===== config.mk =====
export PLATFORM = asap7
export DESIGN_NAME = mdd_arbiter
export DESIGN_NICKNAME = d
export VERILOG_FILES = /design/src/rtl/mdd_pkg.sv /design/src/rtl/mdd_arb_pick.sv /design/src/rtl/mdd_arbiter.sv
export SDC_FILE = /design/constraint.sdc
export NUM_CORES = 1
export LEC_CHECK = 0
export BUFFER_PORTS_ARGS = -buffer_cell BUFx2_ASAP7_75t_R
export CORE_MARGIN = 1
export CORE_UTILIZATION = 45
export CORNER = TC
export CTS_CLUSTER_SIZE = 24
export DETAILED_ROUTE_END_ITERATION = 7
export GPL_TIMING_DRIVEN = 0
export PLACE_DENSITY = 0.78
export SYNTH_ARGS = -nofsm -noshare
export SYNTH_HDL_FRONTEND = slang
export SYNTH_SLANG_ARGS = --single-unit

===== constraint.sdc =====
# times in ps, capacitances in fF
create_clock -name clock -period 200 [get_ports clock]
set_input_delay 20 -clock clock [delete_from_list [all_inputs] [get_ports clock]]
set_output_delay 20 -clock clock [all_outputs]
set_load 5 [all_outputs]

===== src/rtl/mdd_pkg.sv =====
// mdd_pkg: shared widths, sequencer states and owner encoding for the MDD
// data-memory arbiter (mdd_arbiter and its grant picker mdd_arb_pick).
package mdd_pkg;

   // MDD data memory geometry.
   localparam int unsigned MDD_ADDR_W = 8;
   localparam int unsigned MDD_DATA_W = 8;

   // Starvation counter width and its saturation value.
   localparam int unsigned STARVE_W = 4;
   localparam logic [STARVE_W-1:0] STARVE_SAT = 4'hF;

   // Request sequencer states.
   typedef enum logic [1:0] {
      ST_IDLE   = 2'd0,
      ST_ACCESS = 2'd1,
      ST_RESP   = 2'd2
   } mdd_state_t;

   // Owner encoding: port 0 is the CPU data path, port 1 the loader/debug master.
   localparam logic OWN_P0 = 1'b0;
   localparam logic OWN_P1 = 1'b1;

   // Saturating increment for the starvation counter.
   function automatic logic [STARVE_W-1:0] starve_inc(input logic [STARVE_W-1:0] cnt);
      logic [STARVE_W-1:0] res;
      res = cnt;
      if (cnt != STARVE_SAT) begin
         res = cnt + STARVE_W'(1);
      end
      return res;
   endfunction

endpackage


===== src/rtl/mdd_arb_pick.sv =====
// mdd_arb_pick: combinational grant selection between the two MDD requesters.
// Port 0 wins contention unless port 1 has waited through HOLD_MAX port-0 grants.
module mdd_arb_pick
   import mdd_pkg::*;
#(
   parameter int unsigned HOLD_MAX = 4
) (
   input  logic                valid0,
   input  logic                valid1,
   input  logic [STARVE_W-1:0] starve_cnt,
   output logic                grant,
   output logic                owner
);

   localparam logic [STARVE_W-1:0] HOLD_LIMIT = STARVE_W'(HOLD_MAX);

   // Pick the winner; owner is only meaningful while grant is high.
   always_comb begin
      grant = valid0 | valid1;
      owner = OWN_P0;
      if (valid1 && (!valid0 || (starve_cnt >= HOLD_LIMIT))) begin
         owner = OWN_P1;
      end
   end

endmodule


===== src/rtl/mdd_arbiter.sv =====
// mdd_arbiter: two-port arbiter and sequencer in front of the MDD data memory.
// One request is captured at a time, the memory is strobed for exactly one
// ACCESS cycle, and the owner gets a one-cycle completion pulse in RESP.
// Optional feature macro: MDD_ARB_WPROT_EN (port-1 write protection at and above
// WPROT_BASE; a protected write keeps its ACCESS slot but never strobes the memory).
module mdd_arbiter
   import mdd_pkg::*;
#(
   parameter int unsigned       ADDR_W     = MDD_ADDR_W,
   parameter int unsigned       DATA_W     = MDD_DATA_W,
   parameter int unsigned       HOLD_MAX   = 4,
   parameter logic [ADDR_W-1:0] WPROT_BASE = 8'hF0
) (
   input  logic              clock,
   input  logic              reset,
   // Port 0: CPU data path (priority)
   input  logic              req0_valid,
   input  logic              req0_write,
   input  logic [ADDR_W-1:0] req0_address,
   input  logic [DATA_W-1:0] req0_wdata,
   output logic              req0_ready,
   output logic              req0_rvalid,
   output logic [DATA_W-1:0] req0_rdata,
   // Port 1: loader / debug master
   input  logic              req1_valid,
   input  logic              req1_write,
   input  logic [ADDR_W-1:0] req1_address,
   input  logic [DATA_W-1:0] req1_wdata,
   output logic              req1_ready,
   output logic              req1_rvalid,
   output logic [DATA_W-1:0] req1_rdata,
   output logic              req1_err,
   // MDD memory side
   output logic [ADDR_W-1:0] mem_address,
   output logic [DATA_W-1:0] mem_write_data,
   output logic              mem_write,
   output logic              mem_read,
   input  logic [DATA_W-1:0] mem_data
);

   mdd_state_t          state;
   logic                owner;
   logic                lat_write;
   logic [ADDR_W-1:0]   lat_address;
   logic [DATA_W-1:0]   lat_wdata;
   logic [DATA_W-1:0]   rdata;
   logic [STARVE_W-1:0] starve_cnt;

   logic                pick_grant;
   logic                pick_owner;
   logic                sel_write;
   logic [ADDR_W-1:0]   sel_address;
   logic [DATA_W-1:0]   sel_wdata;
   logic [STARVE_W-1:0] starve_next;
   logic                wprot_hit;
   logic                in_access;
   logic                in_resp;

   mdd_arb_pick #(
      .HOLD_MAX (HOLD_MAX)
   ) u_pick (
      .valid0     (req0_valid),
      .valid1     (req1_valid),
      .starve_cnt (starve_cnt),
      .grant      (pick_grant),
      .owner      (pick_owner)
   );

   // Steer the winning requester's fields toward the capture registers.
   always_comb begin
      sel_write   = req0_write;
      sel_address = req0_address;
      sel_wdata   = req0_wdata;
      if (pick_owner == OWN_P1) begin
         sel_write   = req1_write;
         sel_address = req1_address;
         sel_wdata   = req1_wdata;
      end
   end

   // Starvation count after this grant: grow only while port 0 passes over a waiting port 1.
   always_comb begin
      starve_next = '0;
      if ((pick_owner == OWN_P0) && req1_valid) begin
         starve_next = starve_inc(starve_cnt);
      end
   end

`ifdef MDD_ARB_WPROT_EN
   // Protected port-1 write, judged on the latched request.
   always_comb begin
      wprot_hit = (owner == OWN_P1) && lat_write && (lat_address >= WPROT_BASE);
   end
`else
   logic unused_wprot_base;

   // No write protection in this build.
   always_comb begin
      wprot_hit         = 1'b0;
      unused_wprot_base = ^WPROT_BASE;
   end
`endif

   // Sequencer: arbitrate in IDLE/RESP, one memory cycle in ACCESS, report in RESP.
   always_ff @(posedge clock) begin
      if (reset) begin
         state       <= ST_IDLE;
         owner       <= OWN_P0;
         lat_write   <= 1'b0;
         lat_address <= '0;
         lat_wdata   <= '0;
         rdata       <= '0;
         starve_cnt  <= '0;
      end else begin
         unique case (state)
            ST_IDLE, ST_RESP: begin
               if (pick_grant) begin
                  state       <= ST_ACCESS;
                  owner       <= pick_owner;
                  lat_write   <= sel_write;
                  lat_address <= sel_address;
                  lat_wdata   <= sel_wdata;
                  starve_cnt  <= starve_next;
               end else begin
                  state <= ST_IDLE;
               end
            end
            ST_ACCESS: begin
               // Writes (including protected ones) leave rdata untouched.
               if (!lat_write) begin
                  rdata <= mem_data;
               end
               state <= ST_RESP;
            end
            default: begin
               state <= ST_IDLE;
            end
         endcase
      end
   end

   // Output decode from registered state; memory strobes are masked while reset is high.
   always_comb begin
      in_access      = (state == ST_ACCESS);
      in_resp        = (state == ST_RESP);

      mem_address    = in_access ? lat_address : '0;
      mem_write_data = in_access ? lat_wdata   : '0;
      mem_write      = in_access & lat_write & ~wprot_hit & ~reset;
      mem_read       = in_access & ~lat_write & ~reset;

      req0_ready     = in_access & (owner == OWN_P0);
      req1_ready     = in_access & (owner == OWN_P1);
      req0_rvalid    = in_resp & (owner == OWN_P0);
      req1_rvalid    = in_resp & (owner == OWN_P1);
      req0_rdata     = req0_rvalid ? rdata : '0;
      req1_rdata     = req1_rvalid ? rdata : '0;
      req1_err       = req1_rvalid & wprot_hit;
   end

endmodule


==> results of run 1 <==
[cells in the final DEF (no fill, tap or decap)]
cell                  synthesis  routed
AND3x1_ASAP7_75t_R            5       5
AO21x1_ASAP7_75t_R           19      19
OA211x2_ASAP7_75t_R          17      17
OR3x1_ASAP7_75t_R             3       3
AND4x1_ASAP7_75t_R            8       8
BUFx2_ASAP7_75t_R            12      62
AND2x2_ASAP7_75t_R           23      23
NOR2x1_ASAP7_75t_R           33      15
AND5x1_ASAP7_75t_R            1       1
OAI21x1_ASAP7_75t_R           1       1
TIELOx1_ASAP7_75t_R           1       1
DFFHQNx2_ASAP7_75t_R          0       1
AO32x1_ASAP7_75t_R            1       1
INVx2_ASAP7_75t_R             0       4
OR5x1_ASAP7_75t_R             1       1
OR2x2_ASAP7_75t_R             1       1
INVx3_ASAP7_75t_R             0       1
NAND2x2_ASAP7_75t_R           1       2
BUFx6f_ASAP7_75t_R            3      30
NOR2x2_ASAP7_75t_R            0      18
NAND2x1_ASAP7_75t_R          18      17
DFFHQNx1_ASAP7_75t_R         31      30
OA21x2_ASAP7_75t_R           19      19
BUFx3_ASAP7_75t_R             4      25
BUFx4f_ASAP7_75t_R            0       1
INVx1_ASAP7_75t_R            17      12
AOI211x1_ASAP7_75t_R          8       8
AOI21x1_ASAP7_75t_R           1       1
[path summary, 6_finish.rpt]
check,from,to,cells after the start
min reg2reg,rdata[4]$_SDFFE_PP0P_,rdata[4]$_SDFFE_PP0P_,1
min,req0_address[2],lat_address[2]$_SDFFE_PP0P_,3
max reg2reg,state[0]$_SDFF_PP0_,lat_wdata[6]$_SDFFE_PP0P_,5
max,state[1]$_SDFF_PP0_,req1_rdata[2],4
[flip-flops by register name, summed over array words and instances (netlist names)]
register	count
lat_wdata	8
starve_cnt	3
rdata	8
lat_write	1
state	2
owner	1
lat_address	8
[area by class of cell]
| type | count | area (sq um) | area share (%) |
|---|---|---|---|
| buffer | 17 | 1.81 | 4.56 |
| clock buffer | 6 | 0.437 | 1.10 |
| inverter | 17 | 0.831 | 2.10 |
| multi-input combinational | 160 | 16.9 | 42.6 |
| sequential | 31 | 9.05 | 22.8 |
| tap | 56 | 1.63 | 4.12 |
| tie | 1 | 0.0437 | 0.110 |
| timing repair buffer | 95 | 8.95 | 22.6 |
[report_power, final]
group / switching [mW] / total (mW) / internal (mW)
registers: 0.0185 / 0.222 / 0.203
logic: 0.0729 / 0.155 / 0.0824
clock network: 0.0592 / 0.0897 / 0.0305
[through the flow]
stage / setup TNS [ps] / cell area [sq um] / utilization [%] / setup WS [ps]
floorplan: -111 / 28.2 / - / -4.02
global placement: -1187 / 35.9 / 61.5 / -32.5
detailed placement: -1202 / 35.9 / 61.5 / -33.4
CTS: -1847 / 38.6 / 66.1 / -49.2
global route: -2211 / 39.7 / 67.9 / -60.0
finish: -1804 / 39.7 / 67.9 / -50.6
[cells by family after synthesis]
family                 count (synthesis)
AND/OR/NAND/NOR                       94
flip-flops                            31
AO/OA/AOI/OAI                         66
other                                  1
buffers and inverters                 36
[repair_timing]
action | 4_1_cts | 5_1_grt
gates resized for setup | 66 | 38
gates cloned | 2 | 0
pin swaps | 2 | 5
endpoints found under the hold margin | 0 | 1
hold buffers | 0 | 1
setup endpoints to repair | 58 | 59
setup buffers | 9 | 1
[metal layers]
layer,up-vias,share of wire (%),track usage (%)
M1,966,-,-
M2,1155,36,17.1
M3,127,46,15.6
M4,43,11,4.44
M5,0,6.3,4.41
M6,0,0,0
M7,-,0,0
[critical path: stages (launching register included)]
cell and delay, ps:
DFFHQNx1_ASAP7_75t_R 75, OR3x1_ASAP7_75t_R 40, BUFx6f_ASAP7_75t_R 26, NOR2x1_ASAP7_75t_R 13
BUFx3_ASAP7_75t_R 24
==> load_flow_metrics.sql, run 1 <==
INSERT INTO impl_metrics (metric_group, metric, value, unit) VALUES
('logic_synthesis', 'synth_largest_type_area_fraction', '33.1', '%'),
('sta', 'setup_slack', '-50.6', 'ps'),
('global_route', 'grt_overflow', '0', ''),
('die', 'initial_utilization', '46.7', '%'),
('sta', 'rsz0062_at_grt', 'true', ''),
('cts', 'numCtsBuffers', '5', ''),
('global_route', 'track_usage', '8.41', '%'),
('die', 'die_y', '9.79', 'um'),
('logic_synthesis', 'synthTopCellsByArea', 'DFFHQNx1_ASAP7_75t_R 33%, NOR2x1_ASAP7_75t_R 11%, AND2x2_ASAP7_75t_R 7.4%', ''),
('logic_synthesis', 'synth.avg_cell_area', '0.120', 'sq um'),
('placed_design', 'place_inst', '367', ''),
('run_status', 'failed_checks', 'negative setup slack', ''),
('layout', 'n_fill_cell', '341', ''),
('sta', 'finalHoldViolations', '0', ''),
('placed_design', 'gpl.final_weighted_congestion', '0.519', ''),
('logic_synthesis', 'synthSimpleGateAreaFrac', '31.0', '%'),
('setup_path', 'path_max_fanout', '9', ''),
('cts', 'clk_root_buffer_cell', 'BUFx2_ASAP7_75t_R', ''),
('sta', 'maximum_achievable_frequency', '3.99', 'GHz'),
('drt', 'wl_per_cell', '1.66', 'um'),
('logic_synthesis', 'synth_area_leader_cell', 'DFFHQNx1_ASAP7_75t_R', ''),
('pwr', 'irDropWorstVdd', '0.00277', 'V'),
('pwr', 'powerDensity', '11800', 'mW/mm^2'),
('layout', 'finalNetCount', '374', ''),
('cts', 'cts_tree', 'built', ''),
('global_route', 'largest_net_degree_at_the_start_of_global_routing', '18', ''),
('drt', 'drt_pass1_iterations', '3', ''),
('layout', 'instances_no_fill', '383', ''),
('sta', 'fin_crit_sh', '125', '%'),
('logic_synthesis', 'combinational_family_with_the_most_area_after_synthesis', 'simple AND/OR/NAND/NOR gates', ''),
('logic_synthesis', 'synth-seq-area-share', '33.1', '%'),
('logic_synthesis', 'synth-compound-area-share', '26.9', '%'),
('logic_synthesis', 'yosys.cell_count.top_type', 'NOR2x1_ASAP7_75t_R', ''),
('die', 'placement_rows', '28', ''),
('logic_synthesis', 'ys.warnings.count', '1', ''),
('drt', 'detail_route.vias_per_cell', '5.98', ''),
('setup_path', 'critPathCaptureType', 'output port', ''),
('setup_path', 'timing.reg2reg.setup_slack', '-8', 'ps'),
('logic_synthesis', 'synth.net_count', '274', ''),
('sta', 'final-max-slew-violation-count', '0', ''),
('die', 'fp.coreArea', '58.4', 'sq um'),
('setup_path', 'criticalPathCategory', 'flip-flop to output port', ''),
('placed_design', 'dp_hpwl', '469', 'um'),
('drt', 'drt_iter0_markers', '34', ''),
('flow_run', 'cap_viol_max_count', '0', ''),
('sta', 'fin_worst_hold_slack', '12.9', 'ps'),
('logic_synthesis', 'synth_area', '27.3', 'sq um'),
('pwr', 'power', '0.467', 'mW'),
('sta', 'setup_viol_count_final', '57', ''),
('setup_path', 'crit_required', '180', 'ps'),
('logic_synthesis', 'post_synth_xor_area_fraction', '0', '%'),
('cts', 'tritoncts_num_sinks', '31', ''),
('placed_design', 'io_buffer_count', '83', ''),
('logic_synthesis', 'post_synth_most_frequent_cells', '33 x NOR2x1_ASAP7_75t_R, 31 x DFFHQNx1_ASAP7_75t_R, 23 x AND2x2_ASAP7_75t_R, 19 x AO21x1_ASAP7_75t_R, 19 x OA21x2_ASAP7_75t_R', ''),
('run_status', 'run_status', 'complete, but fails checks', ''),
('sta', 'fin_worst_skew', '4.79', 'ps'),
('layout', 'n_antenna_cell', '0', ''),
('setup_path', 'worstPathArrival', '231', 'ps'),
('sta', 'min_period', '251', 'ps'),
('die', 'top_level_ports', '85', ''),
('cts', 'worst_skew_pair_later_pin_latency', '51', 'ps'),
('die', 'design.die.area', '95.7', 'sq um'),
('cts', 'cts-root-to-sink-buffers', '2', ''),
('global_route', 'number_of_global_route_vias_before_repair', '2273', ''),
('sta', 'relSlewSlack', '79.0', '%'),
('cts', 'clock_tree.htree_level_count', '2', ''),
('drt', 'm4_wirelength', '72', 'um'),
('worst_hold_path', 'hold_class', 'primary input to flip-flop', ''),
('logic_synthesis', 'synthAdderAreaFrac', '0', '%'),
('logic_synthesis', 'most_frequently_used_flop_master_after_synthesis', 'DFFHQNx1_ASAP7_75t_R', ''),
('drt', 'route.detailed.drc', '0', '');
(Power assumes the default switching activity.)
==> inputs of run 2 (changes only) <==
REMOVE_ABC_BUFFERS = 1   (was unset)
==> load_flow_metrics.sql, run 2 (synthesized netlist as in run 1, its figures left out) <==
INSERT INTO impl_metrics (metric_group, metric, value, unit) VALUES
('setup_path', 'timing.rr.start', 'state[0]$_SDFF_PP0_', ''),
('die', 'design.die.area', '95.7', 'sq um'),
('layout', 'n_antenna_cell', '0', ''),
('placed_design', 'gpl.final_weighted_congestion', '0.511', ''),
('drt', 'drt_iter0_markers', '79', ''),
('placed_design', 'io_buffer_count', '83', ''),
('pwr', 'power', '0.495', 'mW'),
('setup_path', 'critPathCaptureType', 'output port', ''),
('cts', 'clock_tree.htree_level_count', '2', ''),
('setup_path', 'worstPathArrival', '233', 'ps'),
('worst_hold_path', 'hp-start', 'req0_write', ''),
('die', 'width_of_the_die', '9.79', 'um'),
('layout', 'fraction_of_final_layout_cells_with_drive_strength_greater_than_1', '60.9', '%'),
('setup_path', 'critical_path.cell_chain', 'BUFx6f, OR3x2, NOR2x1, BUFx3', ''),
('drt', 'm4_wirelength', '52', 'um'),
('sta', 'setup_slack', '-53.2', 'ps'),
('setup_path', 'start_kind', 'flip-flop', ''),
('drt', 'route.detailed.drc', '0', ''),
('global_route', 'grt_overflow', '0', ''),
('pwr', 'p_leak', '38.6', 'nW'),
('drt', 'wl_per_cell', '1.84', 'um'),
('run_status', 'failed_checks', 'negative setup slack', ''),
('cts', 'clk_root_buffer_cell', 'BUFx2_ASAP7_75t_R', ''),
('flow_run', 'cap_viol_max_count', '0', ''),
('global_route', 'number_of_global_route_vias_before_repair', '2375', ''),
('layout', 'most-common-layout-cells', '56 x BUFx2_ASAP7_75t_R, 35 x BUFx3_ASAP7_75t_R, 28 x DFFHQNx1_ASAP7_75t_R, 22 x NOR2x1_ASAP7_75t_R, 22 x AND2x2_ASAP7_75t_R', ''),
('drt', 'antenna_left', '0', ''),
('cts', 'worst_setup_hold_path_clk_slew', '29', 'ps'),
('cts', 'worst_skew_pair_later_pin_latency', '51', 'ps'),
('layout', 'utilization', '67.3', '%'),
('setup_path', 'path_max_fanout', '7', ''),
('die', 'placement_rows', '28', ''),
('cts', 'cts-root-to-sink-buffers', '2', ''),
('layout', 'seq_area', '9.08', 'sq um'),
('global_route', 'grt_pass1_wl', '1090', 'um'),
('placed_design', 'dp_hpwl', '426', 'um'),
('drt', 'drt_wl_total', '703', 'um'),
('drt', 'drt_pass1_iterations', '4', ''),
('die', 'top_level_ports', '85', ''),
('die', 'fp.coreArea', '58.4', 'sq um'),
('setup_path', 'criticalPathCategory', 'flip-flop to output port', ''),
('cts', 'numCtsBuffers', '5', ''),
('sta', 'setup_viol_count_final', '65', ''),
('layout', 'n_fill_cell', '301', ''),
('sta', 'worst_pin_slew', '131', 'ps'),
('layout', 'reg.largest.list', 'lat_address: 8 flops, lat_wdata: 8 flops, rdata: 8 flops', ''),
('drt', 'detail_route.vias_per_cell', '6.34', ''),
('layout', 'layout.cells.most_common', 'BUFx2_ASAP7_75t_R', ''),
('setup_path', 'crit_required', '180', 'ps'),
('worst_hold_path', 'hold_class', 'primary input to flip-flop', ''),
('sta', 'min_period', '253', 'ps'),
('placed_design', 'area_of_placed_instances', '33.3', 'sq um'),
('sta', 'finalHoldViolations', '0', ''),
('cts', 'tritoncts_num_sinks', '31', ''),
('drt', 'routed-via-count', '2427', ''),
('layout', 'finalNetCount', '372', ''),
('layout', 'stdcell_area', '39.3', 'sq um'),
('drt', 'routedLengthm2', '247', 'um'),
('global_route', 'largest_net_degree_at_the_start_of_global_routing', '24', ''),
('layout', 'layout-area-overhead-vs-synth', '43.9', '%'),
('sta', 'relSlewSlack', '59.1', '%'),
('sta', 'maximum_achievable_frequency', '3.95', 'GHz'),
('setup_path', 'crit_slowest_cell', 'DFFHQNx2_ASAP7_75t_R', ''),
('sta', 'fin_crit_sh', '127', '%'),
('cts', 'cts_tree', 'built', ''),
('die', 'die_y', '9.79', 'um'),
('global_route', 'track_usage', '8.93', '%'),
('die', 'initial_utilization', '46.7', '%'),
('layout', 'multi_input_area', '16.9', 'sq um'),
('pwr', 'powerDensity', '12600', 'mW/mm^2'),
('setup_path', 'timing.critical_path.slowest_cell_delay', '69', 'ps'),
('sta', 'fin_worst_skew', '4.53', 'ps'),
('pwr', 'irDropWorstVdd', '0.00311', 'V'),
('sta', 'rsz0062_at_grt', 'true', ''),
('placed_design', 'dp_worst_setup_slack', '-115', 'ps'),
('run_status', 'run_status', 'complete, but fails checks', ''),
('setup_path', 'worst_setup_path_startpoint', 'state[1]$_SDFF_PP0_', ''),
('sta', 'final-max-slew-violation-count', '0', ''),
('drt', 'dr_wl_m3', '334', 'um');
-- run 2: cell types whose count changed in the layout (fill, tap and decap cells not counted), moves of 2 or more --
cell	before	now
BUFx2_ASAP7_75t_R	62	56
BUFx3_ASAP7_75t_R	25	35
BUFx6f_ASAP7_75t_R	30	21
DFFHQNx1_ASAP7_75t_R	30	28
DFFHQNx2_ASAP7_75t_R	1	3
INVx1_ASAP7_75t_R	12	15
INVx2_ASAP7_75t_R	4	1
NOR2x1_ASAP7_75t_R	15	22
NOR2x2_ASAP7_75t_R	18	11
OR3x1_ASAP7_75t_R	3	0
OR3x2_ASAP7_75t_R	0	5
-- run 2: metal layers --
layer / vias up / global-route usage [%] / share of wire (%)
M2: 1233 / 18.4 / 35
M7: - / 0 / 0
M3: 161 / 17.1 / 48
M4: 63 / 2.22 / 7.4
M5: 0 / 6.11 / 9.8
M1: 970 / - / -
M6: 0 / 0 / 0
-- run 2: layout make-up --
type                       count  area share (%)
timing repair inverter         1           0.223
multi-input combinational    163            43.1
sequential                    31            23.1
timing repair buffer         106            25.4
tie                            1           0.111
inverter                      17            2.08
clock buffer                   8            1.82
tap                           56            4.16
-- run 2: worst paths after layout --
path / endpoint / slack (ps) / cells after the start
max: req0_rdata[7] / -53 / 4
min: lat_write$_SDFFE_PP0P_ / 11 / 3
max reg2reg: lat_address[2]$_SDFFE_PP0P_ / -11 / 5
min reg2reg: rdata[2]$_SDFFE_PP0P_ / 66 / 1
-- run 2: timing repair --
| item | 4_1_cts | 5_1_grt |
|---|---|---|
| gates cloned | 5 | 2 |
| gates resized for setup | 90 | 14 |
| setup buffers | 16 | 0 |
| endpoints found under the setup margin | 68 | 65 |
| pin swaps | 9 | 14 |
| hold buffers | 3 | 1 |
| endpoints found under the hold margin | 8 | 1 |
-- run 2: metrics by stage --
step,cells,hold slack [ps],setup TNS [ps]
3_3_place_gp,348,55.2,-4950
3_5_place_dp,348,55.2,-5059
6_report,383,10.9,-1914
2_1_floorplan,209,14.7,-2641
5_1_grt,383,7.19,-2270
4_1_cts,380,0.381,-1768
-- run 2: worst max-delay path, delay by kind of cell (launching register included) --
family / cells / cell delay, ps
buf+inv: 2 / 51
simple gates: 2 / 63
flops: 1 / 69
-- run 2: report_power, final --
group / internal (mW) / switching [mW]
logic: 0.0818 / 0.0731
registers: 0.203 / 0.0188
clock network: 0.0560 / 0.0623
==> inputs of run 3 (changes only) <==
PLACE_DENSITY = 0.75   (was 0.78)
SKIP_LAST_GASP = 1   (was unset)
clock period = 235 ps   (was 200 ps; I/O delays follow)
==> load_flow_metrics.sql, run 3 (synthesized netlist as in run 1, its figures left out) <==
INSERT INTO impl_metrics (metric_group, metric, value, unit) VALUES
('setup_path', 'timing.reg2reg.setup_slack', '7', 'ps'),
('pwr', 'powerDensity', '10800', 'mW/mm^2'),
('sta', 'finalHoldViolations', '0', ''),
('global_route', 'track_usage', '8.04', '%'),
('sta', 'worst_pin_slew', '135', 'ps'),
('sta', 'maximum_achievable_frequency', '3.87', 'GHz'),
('placed_design', 'gpl.final_weighted_congestion', '0.509', ''),
('drt', 'routed-via-count', '2291', ''),
('cts', 'cts_hold_repair.buffers', '0', ''),
('placed_design', 'area_of_placed_instances', '33.3', 'sq um'),
('global_route', 'largest_net_degree_at_the_start_of_global_routing', '38', ''),
('drt', 'routedLengthm2', '220', 'um'),
('drt', 'drt_pass1_iterations', '4', ''),
('cts', 'cts_tree', 'built', ''),
('drt', 'antenna_left', '0', ''),
('setup_path', 'timing.rr.start', 'state[0]$_SDFF_PP0_', ''),
('layout', 'stdcell_area', '38.5', 'sq um'),
('setup_path', 'criticalPathCategory', 'flip-flop to output port', ''),
('setup_path', 'path_max_fanout', '8', ''),
('cts', 'clock_tree.htree_level_count', '2', ''),
('global_route', 'grt_pass1_wl', '1010', 'um'),
('pwr', 'irDropWorstVdd', '0.00339', 'V'),
('setup_path', 'crit_required', '212', 'ps'),
('layout', 'fraction_of_final_layout_cells_with_drive_strength_greater_than_1', '59.1', '%'),
('sta', 'fin_crit_sh', '110', '%'),
('run_status', 'run_status', 'complete, but fails checks', ''),
('placed_design', 'io_buffer_count', '83', ''),
('drt', 'drt_iter0_markers', '41', ''),
('pwr', 'p_leak', '37.1', 'nW'),
('layout', 'layout.cells.most_common', 'BUFx2_ASAP7_75t_R', ''),
('cts', 'worst_setup_hold_path_clk_slew', '29', 'ps'),
('layout', 'most-common-layout-cells', '54 x BUFx2_ASAP7_75t_R, 39 x BUFx3_ASAP7_75t_R, 29 x DFFHQNx1_ASAP7_75t_R, 23 x AND2x2_ASAP7_75t_R, 22 x NOR2x1_ASAP7_75t_R', ''),
('setup_path', 'worst_setup_path_startpoint', 'state[0]$_SDFF_PP0_', ''),
('die', 'top_level_ports', '85', ''),
('die', 'design.die.area', '95.7', 'sq um'),
('sta', 'min_period', '258', 'ps'),
('drt', 'drt_wl_total', '626', 'um'),
('setup_path', 'start_kind', 'flip-flop', ''),
('run_status', 'failed_checks', 'negative setup slack', ''),
('worst_hold_path', 'hold_class', 'primary input to flip-flop', ''),
('drt', 'detail_route.vias_per_cell', '6.04', ''),
('drt', 'wl_per_cell', '1.65', 'um'),
('drt', 'dr_wl_m3', '301', 'um'),
('sta', 'final-max-slew-violation-count', '0', ''),
('placed_design', 'dp_worst_setup_slack', '-81.7', 'ps'),
('setup_path', 'worstPathArrival', '235', 'ps'),
('die', 'die_y', '9.79', 'um'),
('setup_path', 'worstSetupEndpoint', 'req0_rdata[4]', ''),
('cts', 'numCtsBuffers', '5', ''),
('die', 'fp.coreArea', '58.4', 'sq um'),
('die', 'initial_utilization', '46.7', '%'),
('sta', 'relSlewSlack', '58.0', '%'),
('die', 'width_of_the_die', '9.79', 'um'),
('cts', 'worst_skew_pair_later_pin_latency', '49', 'ps'),
('layout', 'finalNetCount', '368', ''),
('placed_design', 'dp_hpwl', '419', 'um'),
('layout', 'n_antenna_cell', '0', ''),
('setup_path', 'worstRegToRegCells', '6', ''),
('drt', 'route.detailed.drc', '0', ''),
('cts', 'clk_root_buffer_cell', 'BUFx2_ASAP7_75t_R', ''),
('layout', 'reg.largest.list', 'lat_address: 8 flops, lat_wdata: 8 flops, rdata: 8 flops', ''),
('sta', 'rsz0062_at_grt', 'true', ''),
('die', 'placement_rows', '28', ''),
('sta', 'setup_slack', '-23.1', 'ps'),
('sta', 'setup_viol_count_final', '38', ''),
('global_route', 'grt_overflow', '0', ''),
('setup_path', 'timing.rr.end', 'lat_wdata[4]$_SDFFE_PP0P_', ''),
('layout', 'layout-area-overhead-vs-synth', '41.0', '%'),
('setup_path', 'critPathCaptureType', 'output port', ''),
('cts', 'cts-root-to-sink-buffers', '2', ''),
('flow_run', 'cap_viol_max_count', '0', ''),
('cts', 'tritoncts_num_sinks', '31', ''),
('drt', 'm4_wirelength', '39', 'um'),
('sta', 'fin_worst_skew', '3.71', 'ps'),
('global_route', 'number_of_global_route_vias_before_repair', '2221', '');
## run 3: what timing repair did
item	CTS	global route
setup endpoints to repair	58	47
cloned	3	0
pin swaps	4	2
gates resized for setup	55	34
setup buffers	11	7
## run 3: area by class of cell
type                    count  area (sq um)
well taps                  56          1.63
flip-flops and latches     31          9.07
fillers                   327          19.9
clock buffers               8         0.714
repair buffers            104          9.52
multi-input cells         162          16.7
tie cells                   1        0.0437
inverters                  17         0.816
## run 3: stage by stage
stage                     hold WS, ps  TNS, ps  std cells  util [%]  power [mW]
after CTS                        2.05    -1643        370      62.0       0.403
after global routing            0.550    -1025        379      65.9       0.426
after global placement           58.0    -3042        348      57.0       0.296
final                            2.81     -659        379      65.9       0.414
after detailed placement         59.1    -3026        348      57.0       0.297
after floorplan                  18.2     -820        209         -       0.268
## run 3: worst min path at each step
stage	end	depth (start not counted)	startpoint	slack (ps)
after floorplan	starve_cnt[2]$_SDFFE_PP0P_	1	reset	18
after global placement	starve_cnt[2]$_SDFFE_PP0P_	2	reset	58
after detailed placement	starve_cnt[2]$_SDFFE_PP0P_	2	reset	59
after CTS	starve_cnt[2]$_SDFFE_PP0P_	2	reset	2
after global routing	rdata[0]$_SDFFE_PP0P_	2	reset	0.6
final	rdata[4]$_SDFFE_PP0P_	2	reset	3
## run 3: per-layer routing
| layer | vias up | share of wire (%) | GRT usage (%) |
|---|---|---|---|
| M3 | 129 | 48 | 16.1 |
| M5 | 2 | 10 | 4.98 |
| M2 | 1134 | 35 | 15.6 |
| M4 | 66 | 6.2 | 2.68 |
| M7 | - | 0 | 0 |
| M1 | 960 | - | - |
| M6 | 0 | 0 | 0 |
## run 3: critical path, stage by stage (launching register included)
cell and delay, ps:
DFFHQNx2_ASAP7_75t_R 63, BUFx6f_ASAP7_75t_R 22, INVx6_ASAP7_75t_R 10, OR3x2_ASAP7_75t_R 48, NOR2x1_ASAP7_75t_R 15, BUFx3_ASAP7_75t_R 25
## run 3: report_power, final
| part | switching [mW] | total [mW] | internal [mW] |
|---|---|---|---|
| logic | 0.0592 | 0.127 | 0.0678 |
| registers | 0.0155 | 0.188 | 0.173 |
| clock network | 0.0512 | 0.0988 | 0.0476 |
